--- src/rtl/rs232_pkg.sv ---
// Shared definitions for the RS232 transmit path: controller state encoding
// and the default frame parameters used by the controller and its top level.
package rs232_pkg;

  typedef enum logic [2:0] {
    ST_IDLE   = 3'd0,
    ST_START  = 3'd1,
    ST_DATA   = 3'd2,
    ST_PARITY = 3'd3,
    ST_STOP   = 3'd4
  } tx_state_e;

  localparam int DEF_DATA_WIDTH = 8;
  localparam int DEF_PARITY_EN  = 0;
  localparam int DEF_PARITY_ODD = 0;
  localparam int DEF_STOP_BITS  = 1;

endpackage

--- src/rtl/rs232_tx_ctrl.sv ---
// RS232 transmit controller: frames a latched word as start, LSB-first data,
// optional parity and stop bits, paced by the rs232_clk_gen bit strobe.
module rs232_tx_ctrl
  import rs232_pkg::*;
#(
  parameter int DATA_WIDTH = DEF_DATA_WIDTH,
  parameter int PARITY_EN  = DEF_PARITY_EN,
  parameter int PARITY_ODD = DEF_PARITY_ODD,
  parameter int STOP_BITS  = DEF_STOP_BITS
) (
  input  logic                  clk,
  input  logic                  rst,
  input  logic [DATA_WIDTH-1:0] tx_data,
  input  logic                  tx_valid,
  output logic                  tx_ready,
  input  logic                  clk_rs232_en,
  output logic                  gen_clr,
  output logic                  tx,
  output logic                  tx_busy,
  output logic                  tx_done
);

  localparam int              CNT_W     = (DATA_WIDTH > 1) ? $clog2(DATA_WIDTH) : 1;
  localparam logic [CNT_W-1:0] LAST_BIT = CNT_W'(DATA_WIDTH - 1);
  localparam logic            STOP_LAST = (STOP_BITS > 1);

  tx_state_e             state;
  logic [DATA_WIDTH-1:0] shreg;
  logic [CNT_W-1:0]      bit_cnt;
  logic                  stop_cnt;
  logic                  parity_bit;
  logic                  bit_end;

  // The strobe landing on the generator-restart cycle belongs to the old
  // period, so it must not end the freshly started start bit.
  assign bit_end = clk_rs232_en & ~gen_clr;
  assign tx_busy = ~tx_ready;

  // NOTE: every register here uses <= so all next-state terms read the values
  // from before the edge; a blocking = would let later lines see updated state.
  always_ff @(posedge clk or negedge rst) begin
    if (!rst) begin
      // NOTE: the shift register is plain flops, not a memory, so it is cleared
      // with the rest of the datapath and never carries stale data out of reset.
      state      <= ST_IDLE;
      shreg      <= '0;
      bit_cnt    <= '0;
      stop_cnt   <= 1'b0;
      parity_bit <= 1'b0;
      tx         <= 1'b1;
      tx_ready   <= 1'b1;
      gen_clr    <= 1'b0;
      tx_done    <= 1'b0;
    end else begin
      gen_clr <= 1'b0;
      tx_done <= 1'b0;
      case (state)
        ST_IDLE: begin
          if (tx_valid) begin
            shreg      <= tx_data;
            parity_bit <= (^tx_data) ^ (PARITY_ODD != 0);
            bit_cnt    <= '0;
            stop_cnt   <= 1'b0;
            tx         <= 1'b0;
            gen_clr    <= 1'b1;
            tx_ready   <= 1'b0;
            state      <= ST_START;
          end
        end
        ST_START: begin
          if (bit_end) begin
            tx    <= shreg[0];
            shreg <= shreg >> 1;
            state <= ST_DATA;
          end
        end
        ST_DATA: begin
          if (bit_end) begin
            if (bit_cnt == LAST_BIT) begin
              if (PARITY_EN != 0) begin
                tx    <= parity_bit;
                state <= ST_PARITY;
              end else begin
                tx    <= 1'b1;
                state <= ST_STOP;
              end
            end else begin
              bit_cnt <= bit_cnt + 1'b1;
              tx      <= shreg[0];
              shreg   <= shreg >> 1;
            end
          end
        end
        ST_PARITY: begin
          if (bit_end) begin
            tx    <= 1'b1;
            state <= ST_STOP;
          end
        end
        ST_STOP: begin
          if (bit_end) begin
            if (stop_cnt == STOP_LAST) begin
              tx_ready <= 1'b1;
              tx_done  <= 1'b1;
              state    <= ST_IDLE;
            end else begin
              stop_cnt <= 1'b1;
            end
          end
        end
        default: begin
          tx       <= 1'b1;
          tx_ready <= 1'b1;
          state    <= ST_IDLE;
        end
      endcase
    end
  end

endmodule

--- config.mk ---
export PLATFORM = ihp-sg13g2
export DESIGN_NAME = rs232_tx_ctrl
export DESIGN_NICKNAME = d
export VERILOG_FILES = /design/src/rtl/rs232_pkg.sv /design/src/rtl/rs232_tx_ctrl.sv
export SDC_FILE = /design/constraint.sdc
export NUM_CORES = 1
export LEC_CHECK = 0
export BUFFER_PORTS_ARGS = -buffer_cell sg13g2_buf_2
export CELL_PAD_IN_SITES_DETAIL_PLACEMENT = 2
export CELL_PAD_IN_SITES_GLOBAL_PLACEMENT = 2
export CORE_MARGIN = 24
export CORE_UTILIZATION = 37
export DETAILED_ROUTE_END_ITERATION = 6
export GPL_TIMING_DRIVEN = 0
export PLACE_DENSITY_LB_ADDON = 0.1
export SYNTH_ARGS = -nofsm -noshare
export SYNTH_HDL_FRONTEND = slang
export SYNTH_SLANG_ARGS = --single-unit
--- constraint.sdc ---
create_clock -name clk -period 2.3 [get_ports clk]
set_clock_uncertainty 0.05 [all_clocks]
set_input_delay 0.23 -clock clk [delete_from_list [all_inputs] [get_ports clk]]
set_output_delay 0.23 -clock clk [all_outputs]
set_load 0.05 [all_outputs]
* After elaboration in Yosys (flattened, before gate mapping)
Cells that the tools add are included.
** Word-level totals
- Word-level logic and storage cells :: 72
- Bits in latches :: 0
- Memories kept :: 0
- Bits of input ports :: 12
- Register bits after elaboration :: 19
- Bits in read-only memories :: 0
- Memory bits (writable) :: 0
** Operators by class
- Bitwise gates (word level) :: 5
- Equal/unequal tests :: 13
- Shift operators :: 0
- Add/subtract/negate cells :: 1
- Reductions and logical operators :: 11
- Divide/modulo/power cells :: 0
- Magnitude comparators :: 0
- Multiply operators :: 0
- Mux-type cells :: 34
** Operator list (count)
- two-way mux 8 bit :: 4
- two-way mux 3 bit :: 10
- one-hot mux 8 bit (3 select lines) :: 1
- inequality test 2 bit (second input constant) :: 8
- one-hot mux 3 bit (5 select lines) :: 1
- two-way mux 1 bit :: 14
- AND reduction 5 bit :: 2
- AND reduction 4 bit :: 2
- AND reduction 7 bit :: 1
- == test 3 x 2 -> 1 bit (second input constant) :: 2
- == test 3 bit (second input constant) :: 2
- one-hot mux 3 bit (2 select lines) :: 1
- one-hot mux 1 bit (5 select lines) :: 1
- NOT 1 bit :: 4
- nonzero test 2 bit :: 2
- adder 3 x 1 -> 3 bit (second input constant) :: 1
- == test 3 x 1 -> 1 bit (second input constant) :: 1
- zero test 3 bit :: 1
- one-hot mux 1 bit (3 select lines) :: 1
- AND reduction 3 bit :: 1
- nonzero test 3 bit :: 1
- OR reduction 3 bit :: 1
- one-hot mux 1 bit (2 select lines) :: 1
- AND 1 bit :: 1

* Longest topological paths before layout
Gate-level depths: netlist of the first run.
- Depth after elaboration :: 4
- Depth in mapped cells :: 5

* Worst setup path before layout of the first run
Ideal clock, no wire load.
- Path kind :: reg-to-reg
- Start point :: reg gen_clr
- End point :: reg shreg[7]
- Buffers on the path :: 1
- Arrival time :: 0.932 ns
- Clock period less this slack :: 1.103 ns
- Slack :: 1.197 ns
- Stages on the path, launching flop included :: 6
- Path through :: dfrbpq_1 nand2b_2 nor2_2 a22oi_1 buf_4 mux2_1
** Between the ends
- Longest elaborated chain between the ends :: 4
- Elaborated cells on any way between the ends :: 5
- Classes of those cells :: eq/ne: 2; bitwise: 2; reduce/logical: 1
** Ends and longest elaborated chain
- start: declaration :: line rs232_tx_ctrl.sv:17 : output logic gen_clr,
- start signal: assignment :: line rs232_tx_ctrl.sv:52 : gen_clr <= 1'b0;
- start signal: assignment :: line rs232_tx_ctrl.sv:55 : gen_clr <= 1'b0;
- start signal: assignment :: line rs232_tx_ctrl.sv:65 : gen_clr <= 1'b1;
- NOT 1 bit * :: line rs232_tx_ctrl.sv:36 : assign bit_end = clk_rs232_en & ~gen_clr;
- AND 1 bit * :: line rs232_tx_ctrl.sv:36
- inequality test 2 bit (no line)
- AND reduction 5 bit (no line) *
- end signal: assignment :: line rs232_tx_ctrl.sv:60 : shreg <= tx_data;
- end signal: assignment :: line rs232_tx_ctrl.sv:73 : shreg <= shreg >> 1;
- end signal: assignment :: line rs232_tx_ctrl.sv:90 : shreg <= shreg >> 1;
- end: declaration :: line rs232_tx_ctrl.sv:28 : logic [DATA_WIDTH-1:0] shreg;
Every way passes the cells marked *; elsewhere a longest branch is shown, timed or not.
A chain may end at the register's enable or synchronous reset.

* Worst setup path after layout of the first run
- Start point :: reg state[0]
- End point :: reg shreg[6]
** Between the ends
- Longest elaborated chain between the ends :: 3
- Elaborated cells on any way between the ends :: 10
- Classes of those cells :: eq/ne: 6; mux: 1; reduce/logical: 3
** Ends and longest elaborated chain
- start: declaration :: line rs232_tx_ctrl.sv:27 : tx_state_e state;
- start signal: assignment :: line rs232_tx_ctrl.sv:45 : state <= ST_IDLE;
- start signal: assignment :: line rs232_tx_ctrl.sv:67 : state <= ST_START;
- start signal: assignment :: line rs232_tx_ctrl.sv:74 : state <= ST_DATA;
- == test 3 x 2 -> 1 bit, or another cell as far along :: line rs232_tx_ctrl.sv:57 : case (state)
- inequality test 2 bit (no line) / nonzero test 3 bit (equally long branches)
- AND reduction 5 bit (no line)
Parallel ways exist; a longest one is shown, timed or not.

==> results of run 1 <==
-- final cells by class --
type                       count  area, µm²  area share
buffer                         2       59.9      0.0311
clock buffer                   5       45.4      0.0236
clock inverter                 2       10.9     0.00566
inverter                       6       32.7      0.0170
multi-input combinational     58        728       0.378
sequential                    18        882       0.458
timing repair buffer          19        167      0.0867
-- cells by family after synthesis --
logic type,Yosys count,share of synthesized area
simple gates,28,0.167
xor+xnor,1,0.00853
buf+inv,8,0.0544
mux,17,0.182
compound gates,12,0.0693
flops,18,0.518
-- power by group through the flow --
stage                     Sequential, mW  Combinational (mW)  Clock (mW)
final                              0.654               0.525       0.118
after global routing               0.670               0.576       0.136
after CTS                          0.658               0.532       0.123
after detailed placement           0.664               0.530           0
after global placement             0.660               0.510           0
after floorplan                    0.670               0.407           0
-- state kept, by name, summed over array words and instances, names as in the netlist --
signal	flops
shreg	8
tx_done	1
gen_clr	1
state	3
bit_cnt	3
tx_ready	1
tx	1
-- path summary, 6_finish.rpt --
check                              from         end  depth (start not counted)
setup reg to reg               state[0]    shreg[6]                          6
max in group asynchronous           rst    shreg[0]                          2
hold / removal                      rst    state[2]                          1
min in group clk           clk_rs232_en     tx_done                          3
setup / recovery               state[0]    shreg[6]                          6
hold reg to reg              bit_cnt[2]  bit_cnt[2]                          2
-- layout by cell type, fill, tap and decap left out, types with 2 or more instances in the layout --
cell      count
buf_2        21
a22oi_1       2
dfrbpq_1     18
buf_1         3
mux2_1       16
nor2b_1       3
nand3_1       4
nor3_1        2
nor2_2        3
a21oi_1       3
inv_1         8
nor2_1        3
nand2_1       2
o21ai_1       6
nor2b_2       2
nand2b_1      2
-- worst reg2reg max path, stage by stage, from the launching register on --
cell and delay [ns]:
dfrbpq_1 0.22, buf_16 0.09, buf_1 0.16, xnor2_1 0.12
nor2_2 0.21, mux2_1 0.22, mux2_1 0.11
-- per-layer routing --
layer / vias up / track usage / wire [µm]
Metal1: 360 / - / -
Metal2: 289 / 0.0954 / 1830
Metal3: 5 / 0.0517 / 1290
Metal4: 0 / 0 / 25
Metal5: - / 0 / 0
==> impl_metrics.toml, run 1 <==
[synth]
synth_ff_type = "dfrbpq_1"
ys_types = 26
yosysTopAreaCellShare = 0.518
syn_avg_cell_area_um2 = 20.3
synth.most_common_cell = "dfrbpq_1"
syn_area_um2 = 1700
synthCells = 84
synth_seq_cells = 18
yosys-top-cells-count = "dfrbpq_1 (18), mux2_1 (16), inv_1 (6), o21ai_1 (6), nand3_1 (4)"
ys_warn_count = 1
synth.top_cells.by_area = "dfrbpq_1 (52%), mux2_1 (17%), o21ai_1 (3.2%)"
seq_area_frac_synth = 0.518
syn-num-nets = 96
synth_largest_area_cell = "dfrbpq_1"

[critical_path]
slowest_delay_ns = 0.22
crit_slowest_cell = "dfrbpq_1"
cp_top_family = "multiplexers"
start_kind = "flop"
ff2ff_setup_slack_ns = 1.0
endpoint_kind = "flop"
critPathKind = "reg -> reg"
crit_chain = "buf_16, buf_1, xnor2_1, nor2_2, mux2_1, mux2_1"
crit_fanout = 8
cpMostUsedCell = "mux2_1"
cp.required_ns = 2.32
cp.arrival_ns = 1.33
worst-path-buf-inv = 2

[sta]
layout_setup_ws_ns = 0.997
grt_setup_unrepaired = "false"
max-slew-margin-rel = 0.902
tightest_slew_ns = 0.245
slew_viol_final = 0
period_minus_slack_ns = 1.30
hold_viol_final = 0
setup_viol = 0
drv_fanout = 0
worst_hold_slack_ns = 0.182
max_clock_freq_mhz = 768
setup_tns_ns = 0
fin_crit_sh = 0.566

[route]
first_iter_violations = 48
via_per_inst = 5.95
drc = 0
wl_mm = 3.15
drtAntennaViolNets = 0
dr_total_vias = 654
first_pass_iters = 4
wl_per_cell_um = 28.6

[floorplan]
io_pins = 17
core_region_area_um2 = 4350
die_x_um = 116
start_util = 0.391
fp.dieArea_um2 = 13400
fp.dieH_um = 116
placement_rows = 17
nWellTaps = 0

[flow_run]
max-cap-violations = 0

[final_layout]
antenna_cells = 0
fin_area_um2 = 1930
instances_no_fill = 110
final_util = 0.443
nNetsFinal = 122
fillers = 286
layout-drive-gt1-share = 0.291
area_growth_pct = 13.1

[cts]
cts.sinks = 18
clk_pin_slew_ns = 0.06
cts_root_buf = "buf_2"
cts_setup_buffers = 0
cts-htree-levels = 2
cts_tree = "done"
postCtsHoldBufs = 0
clockBufferDepth = 2
clkLatencyLatePin_ns = 0.19
post_cts_resized = 0
cts_made_buffers = 5

[place]
place_hpwl_mm = 2.40
place_area_um2 = 1870
dp_slack_ns = 0.991
port_buffers = 16
place.gp.congestion = 0.484
place_inst = 103

[hold_path]
min_path_type = "in -> async"

[grt]
grt_max_degree = 9
grt_usage = 0.0355
grt_pass1_wl_mm = 5.20
overflow = 0
antenna_found_initial = 0
grt_pass1_vias = 767

[power_and_ir_drop]
clkPwrFrac = 0.091
power-per-cell-area_nw_per_um2 = 674
p_sw_frac = 0.284
power_mw = 1.30
power.switching_mw = 0.369
seqPwrFrac = 0.504
cellInternalPower_mw = 0.929
power_frac_comb = 0.405
p_leak_nw = 158
max-vdd-ir-drop_mv = 2.52

[outcome]
outcome = "finished, final reports clean"
Note: power is estimated with default switching activity, not from simulation.
==> run 2: changes to the inputs <==
--- a/config.mk
+++ b/config.mk
@@ -9,7 +9,7 @@
 export CELL_PAD_IN_SITES_DETAIL_PLACEMENT = 2
 export CELL_PAD_IN_SITES_GLOBAL_PLACEMENT = 2
 export CORE_MARGIN = 24
-export CORE_UTILIZATION = 37
+export CORE_UTILIZATION = 34
 export DETAILED_ROUTE_END_ITERATION = 6
 export GPL_TIMING_DRIVEN = 0
 export PLACE_DENSITY_LB_ADDON = 0.1
==> constraint.sdc (replaced) <==
create_clock -name clk -period 1.1 [get_ports clk]
set_clock_uncertainty 0.05 [all_clocks]
set_input_delay 0.11 -clock clk [delete_from_list [all_inputs] [get_ports clk]]
set_output_delay 0.11 -clock clk [all_outputs]
set_load 0.05 [all_outputs]
==> run 2 against run 1 <==
Combinational power up 130%; non-clock buffer count up 6; register-to-register slack worse by 0.95 ns; sequential power up 110%; routed wire length up 5.1%; cell count up 5.5%; worst hold slack worse by 0.10 ns; core utilization down 1.9 points; global-route usage about the same; via count up 3.1%; critical path type unchanged; largest cell class unchanged.
==> impl_metrics.toml, run 2 (same netlist as run 1, synthesis figures left out) <==
[cts]
cts-htree-levels = 2
cts_root_buf = "buf_4"
cts_tree = "done"
cts.sinks = 18
cts_made_buffers = 5
clockBufferDepth = 2
clkLatencyLatePin_ns = 0.19
clk_pin_slew_ns = 0.04

[critical_path]
r2r-end = "shreg[4]"
worstRegToRegCells = 6
cp.arrival_ns = 1.07
crit_chain = "buf_16, xnor2_1, nor2_2, buf_1, mux2_1, mux2_1"
cp.required_ns = 1.13
cp_top_family = "multiplexers"
endpoint_kind = "flop"
timing.rr.start = "state[0]"
crit_fanout = 8
cpMostUsedCell = "mux2_1"
crit_slowest_cell = "dfrbpq_2"
start_kind = "flop"
worst-path-buf-inv = 2
critPathKind = "reg -> reg"
slowest_delay_ns = 0.21
ff2ff_setup_slack_ns = 0.05

[final_layout]
layout_common_cells = "buf_2 (17), mux2_1 (16), dfrbpq_1 (12)"
nNetsFinal = 128
largestRegisters = "shreg (8), bit_cnt (3), state (3)"
antenna_cells = 0
largest_reg_flops = 8
largest-register = "shreg"
fillers = 322
layout-drive-gt1-share = 0.345
area_growth_pct = 19.5
final_util = 0.424
layout_commonest_cell = "buf_2"

[sta]
fin_crit_sh = 0.953
drv_fanout = 0
layout_setup_ws_ns = 0.0518
max_clock_freq_mhz = 954
worst_hold_slack_ns = 0.0819
max-slew-margin-rel = 0.901
setup_viol = 0
slew_viol_final = 0
hold_viol_final = 0
tightest_slew_ns = 0.249
period_minus_slack_ns = 1.05

[grt]
grt_usage = 0.0354
antenna_found_initial = 0
grt_pass1_vias = 783
grt_pass1_wl_mm = 5.26
grt_max_degree = 9
overflow = 0

[route]
via_per_inst = 5.81
wl_per_cell_um = 28.5
wl_mm = 3.31
first_iter_violations = 36
drc = 0
drtAntennaViolNets = 0
dr_total_vias = 674
first_pass_iters = 4

[floorplan]
nWellTaps = 0
die_x_um = 119
start_util = 0.354
fp.dieArea_um2 = 14100
fp.dieH_um = 119
io_pins = 17
placement_rows = 18
core_region_area_um2 = 4800

[power_and_ir_drop]
max-vdd-ir-drop_mv = 10.8
p_leak_nw = 181
power-per-cell-area_nw_per_um2 = 1460

[place]
port_buffers = 16
place_hpwl_mm = 2.35
place.gp.congestion = 0.477
dp_slack_ns = -0.174

[hold_path]
min_path_type = "in -> async"

[outcome]
outcome = "finished, final reports clean"

[flow_run]
max-cap-violations = 0
[run 2: cell count changes in the layout (fill, tap and decap cells not counted), sizes merged]
cell	delta
buf	+6
[run 2: layout make-up]
class                           count  area, µm²  share of cell area
Timing Repair Buffer               26        274               0.135
Inverter                            6       32.7              0.0161
Sequential cell                    18        893               0.439
Buffer                              1       23.6              0.0116
Clock inverter                      2       10.9             0.00535
Multi-Input combinational cell     58        728               0.358
Clock buffer                        5       72.6              0.0357
[run 2: how the worst max path moves through the flow]
| stage | start | end | slack, ns | cells past startpoint |
|---|---|---|---|---|
| final | state[0] | shreg[4] | 0.05 | 6 |
| after global routing | bit_cnt[1] | shreg[2] | -0.005 | 5 |
| after CTS | state[0] | shreg[2] | 0.009 | 7 |
| after detailed placement | state[0] | shreg[6] | -0.17 | 6 |
| after global placement | state[0] | shreg[5] | 0.02 | 5 |
| after floorplan | gen_clr | shreg[7] | 0.1 | 5 |
[run 2: what timing repair did]
action                                  4_1_cts  5_1_grt
gates resized for setup                       4        7
setup buffers                                 3        4
endpoints found under the setup margin       13       11
hold buffers                                  0        0
pin swaps                                     1        3
[run 2: worst register-to-register path: cells and delay by family (launching register included)]
family / cells / stage delay [ns]
multiplexers: 2 / 0.28
buffers and inverters: 2 / 0.21
AND/OR/NAND/NOR: 1 / 0.10
flip-flops: 1 / 0.21
XOR/XNOR: 1 / 0.10
[run 2: power by group]
part	total, mW	switching (mW)	internal (mW)
sequential	1.39	0.127	1.27
clock	0.339	0.166	0.173
combinational	1.23	0.511	0.717
total	2.96	0.804	2.16
[run 2: per-layer routing]
metal,wire length (µm),vias to the layer above,global-route usage
Metal1,-,371,-
Metal2,1850,298,0.0871
Metal3,1420,5,0.0572
Metal4,34,0,0.000670
Metal5,0,-,0
[run 2: per-stage QoR]
step           setup TNS (ns)  total power [mW]  cell area, µm²  cells
6_report                    0              2.96            2030    116
5_1_grt               -0.0132              3.14            2030    116
4_1_cts                     0              2.93            2000    113
3_5_place_dp            -1.36              2.49            1870    103
3_3_place_gp                0              2.46            1850    100
2_1_floorplan               0              2.26            1700     84
==> run 3: changes to the inputs <==
--- a/config.mk
+++ b/config.mk
@@ -9,7 +9,7 @@
 export CELL_PAD_IN_SITES_DETAIL_PLACEMENT = 2
 export CELL_PAD_IN_SITES_GLOBAL_PLACEMENT = 2
 export CORE_MARGIN = 24
-export CORE_UTILIZATION = 34
+export CORE_UTILIZATION = 41
 export DETAILED_ROUTE_END_ITERATION = 6
 export GPL_TIMING_DRIVEN = 0
 export PLACE_DENSITY_LB_ADDON = 0.1
==> constraint.sdc (replaced) <==
create_clock -name clk -period 1.3 [get_ports clk]
set_clock_uncertainty 0.05 [all_clocks]
set_input_delay 0.195 -clock clk [delete_from_list [all_inputs] [get_ports clk]]
set_output_delay 0.195 -clock clk [all_outputs]
set_load 0.05 [all_outputs]
==> run 3 against run 2 <==
Sequential power fell by 17%; critical endpoint is now shreg[6]; cell count fell by 2.6%; sequential cell count did not move; first-iteration DRC count fell by 8.3%; critical path type unchanged; register-to-register slack improved by 0.07 ns.
==> impl_metrics.toml, run 3 (same netlist as run 1, synthesis figures left out) <==
[final_layout]
layout_commonest_cell = "buf_2"
fin_area_um2 = 1970
antenna_cells = 0
largestRegisters = "shreg (8), bit_cnt (3), state (3)"
layout_common_cells = "buf_2 (22), dfrbpq_1 (18), mux2_1 (16)"
area_growth_pct = 15.5
nNetsFinal = 125
layout-drive-gt1-share = 0.301
largest-register = "shreg"
largest_reg_flops = 8

[cts]
cts_tree = "done"
cts_made_buffers = 5
clkLatencyLatePin_ns = 0.19
cts_root_buf = "buf_2"
clockBufferDepth = 2
clk_pin_slew_ns = 0.06
cts-htree-levels = 2
cts.sinks = 18

[sta]
grt_setup_unrepaired = "false"
setup_tns_ns = 0
period_minus_slack_ns = 1.18
max_clock_freq_mhz = 850
worst_hold_slack_ns = 0.177
drv_fanout = 0
fin_crit_sh = 0.905
max-slew-margin-rel = 0.903
hold_viol_final = 0
slew_viol_final = 0
tightest_slew_ns = 0.242
setup_viol = 0

[critical_path]
start_kind = "flop"
ff2ff_setup_slack_ns = 0.12
timing.rr.start = "state[0]"
critPathKind = "reg -> reg"
crit_fanout = 8
cp-startpoint = "state[0]"
worstRegToRegCells = 7
cp-endpoint = "shreg[6]"
cp.required_ns = 1.33
cp.arrival_ns = 1.21
endpoint_kind = "flop"
r2r-end = "shreg[6]"

[route]
wl_mm = 3.23
drc = 0
dr_total_vias = 684
first_iter_violations = 33
first_pass_iters = 4
wl_per_cell_um = 28.6
via_per_inst = 6.05
drtAntennaViolNets = 0

[floorplan]
placement_rows = 16
fp.dieArea_um2 = 12600
fp.dieH_um = 112
core_region_area_um2 = 3890
die_x_um = 112
io_pins = 17
nWellTaps = 0
start_util = 0.437

[hold_path]
min_path_type = "in -> reg"

[power_and_ir_drop]
p_leak_nw = 130
power-per-cell-area_nw_per_um2 = 1210
power_mw = 2.39
max-vdd-ir-drop_mv = 7.32

[outcome]
outcome = "finished, final reports clean"

[place]
port_buffers = 16
place.gp.congestion = 0.479
place_area_um2 = 1880
place_hpwl_mm = 2.40

[flow_run]
max-cap-violations = 0

[grt]
grt_pass1_vias = 756
grt_max_degree = 9
antenna_found_initial = 0
grt_pass1_wl_mm = 5.05
overflow = 0
grt_usage = 0.0379
[run 3: power by group]
part | switching, mW | internal, mW | total [mW]
registers | 0.107 | 1.06 | 1.16
logic | 0.439 | 0.576 | 1.02
clock network | 0.126 | 0.0811 | 0.207
[run 3: critical path: stages (launching register included)]
cell and delay [ns]:
dfrbpq_1 0.21, buf_16 0.09, buf_2 0.12, xnor2_1 0.12
nor2_2 0.09, buf_1 0.11, mux2_1 0.17, mux2_1 0.11
[run 3: worst min path at each step]
stage | start | endpoint | cells past startpoint
CTS | tx_valid | state[0] | 3
global placement | bit_cnt[2] | bit_cnt[2] | 2
global route | tx_valid | state[0] | 3
detailed placement | bit_cnt[2] | bit_cnt[2] | 2
finish | tx_valid | state[0] | 3
floorplan | bit_cnt[2] | bit_cnt[2] | 2
[run 3: what timing repair did]
item / in CTS / in global routing
resized for setup: 0 / 1
hold buffers: 0 / 0
endpoints found under the setup margin: 7 / 3
pin swaps: 1 / 0
gates cloned: 0 / 0
setup buffers: 2 / 0
[run 3: metal layers]
metal   routed length (µm)  track usage
Metal2                1880        0.104
Metal3                1310       0.0540
Metal4                  34            0
Metal5                   0            0
[run 3: cell type report]
class / instances / area [µm²]
flip-flops and latches: 18 / 882
clock inverters: 2 / 10.9
repair buffers: 22 / 207
inverters: 6 / 32.7
clock buffers: 5 / 45.4
plain buffers: 2 / 59.9
multi-input cells: 58 / 728
fillers: 247 / 1930
[run 3: per-stage QoR]
step                      cells  worst slack, ns   util
after global routing        113           0.0482  0.505
after floorplan              84            0.197      -
final                       113            0.124  0.505
after CTS                   113           0.0565  0.505
after global placement      100            0.221  0.475
after detailed placement    104         -0.00787  0.482
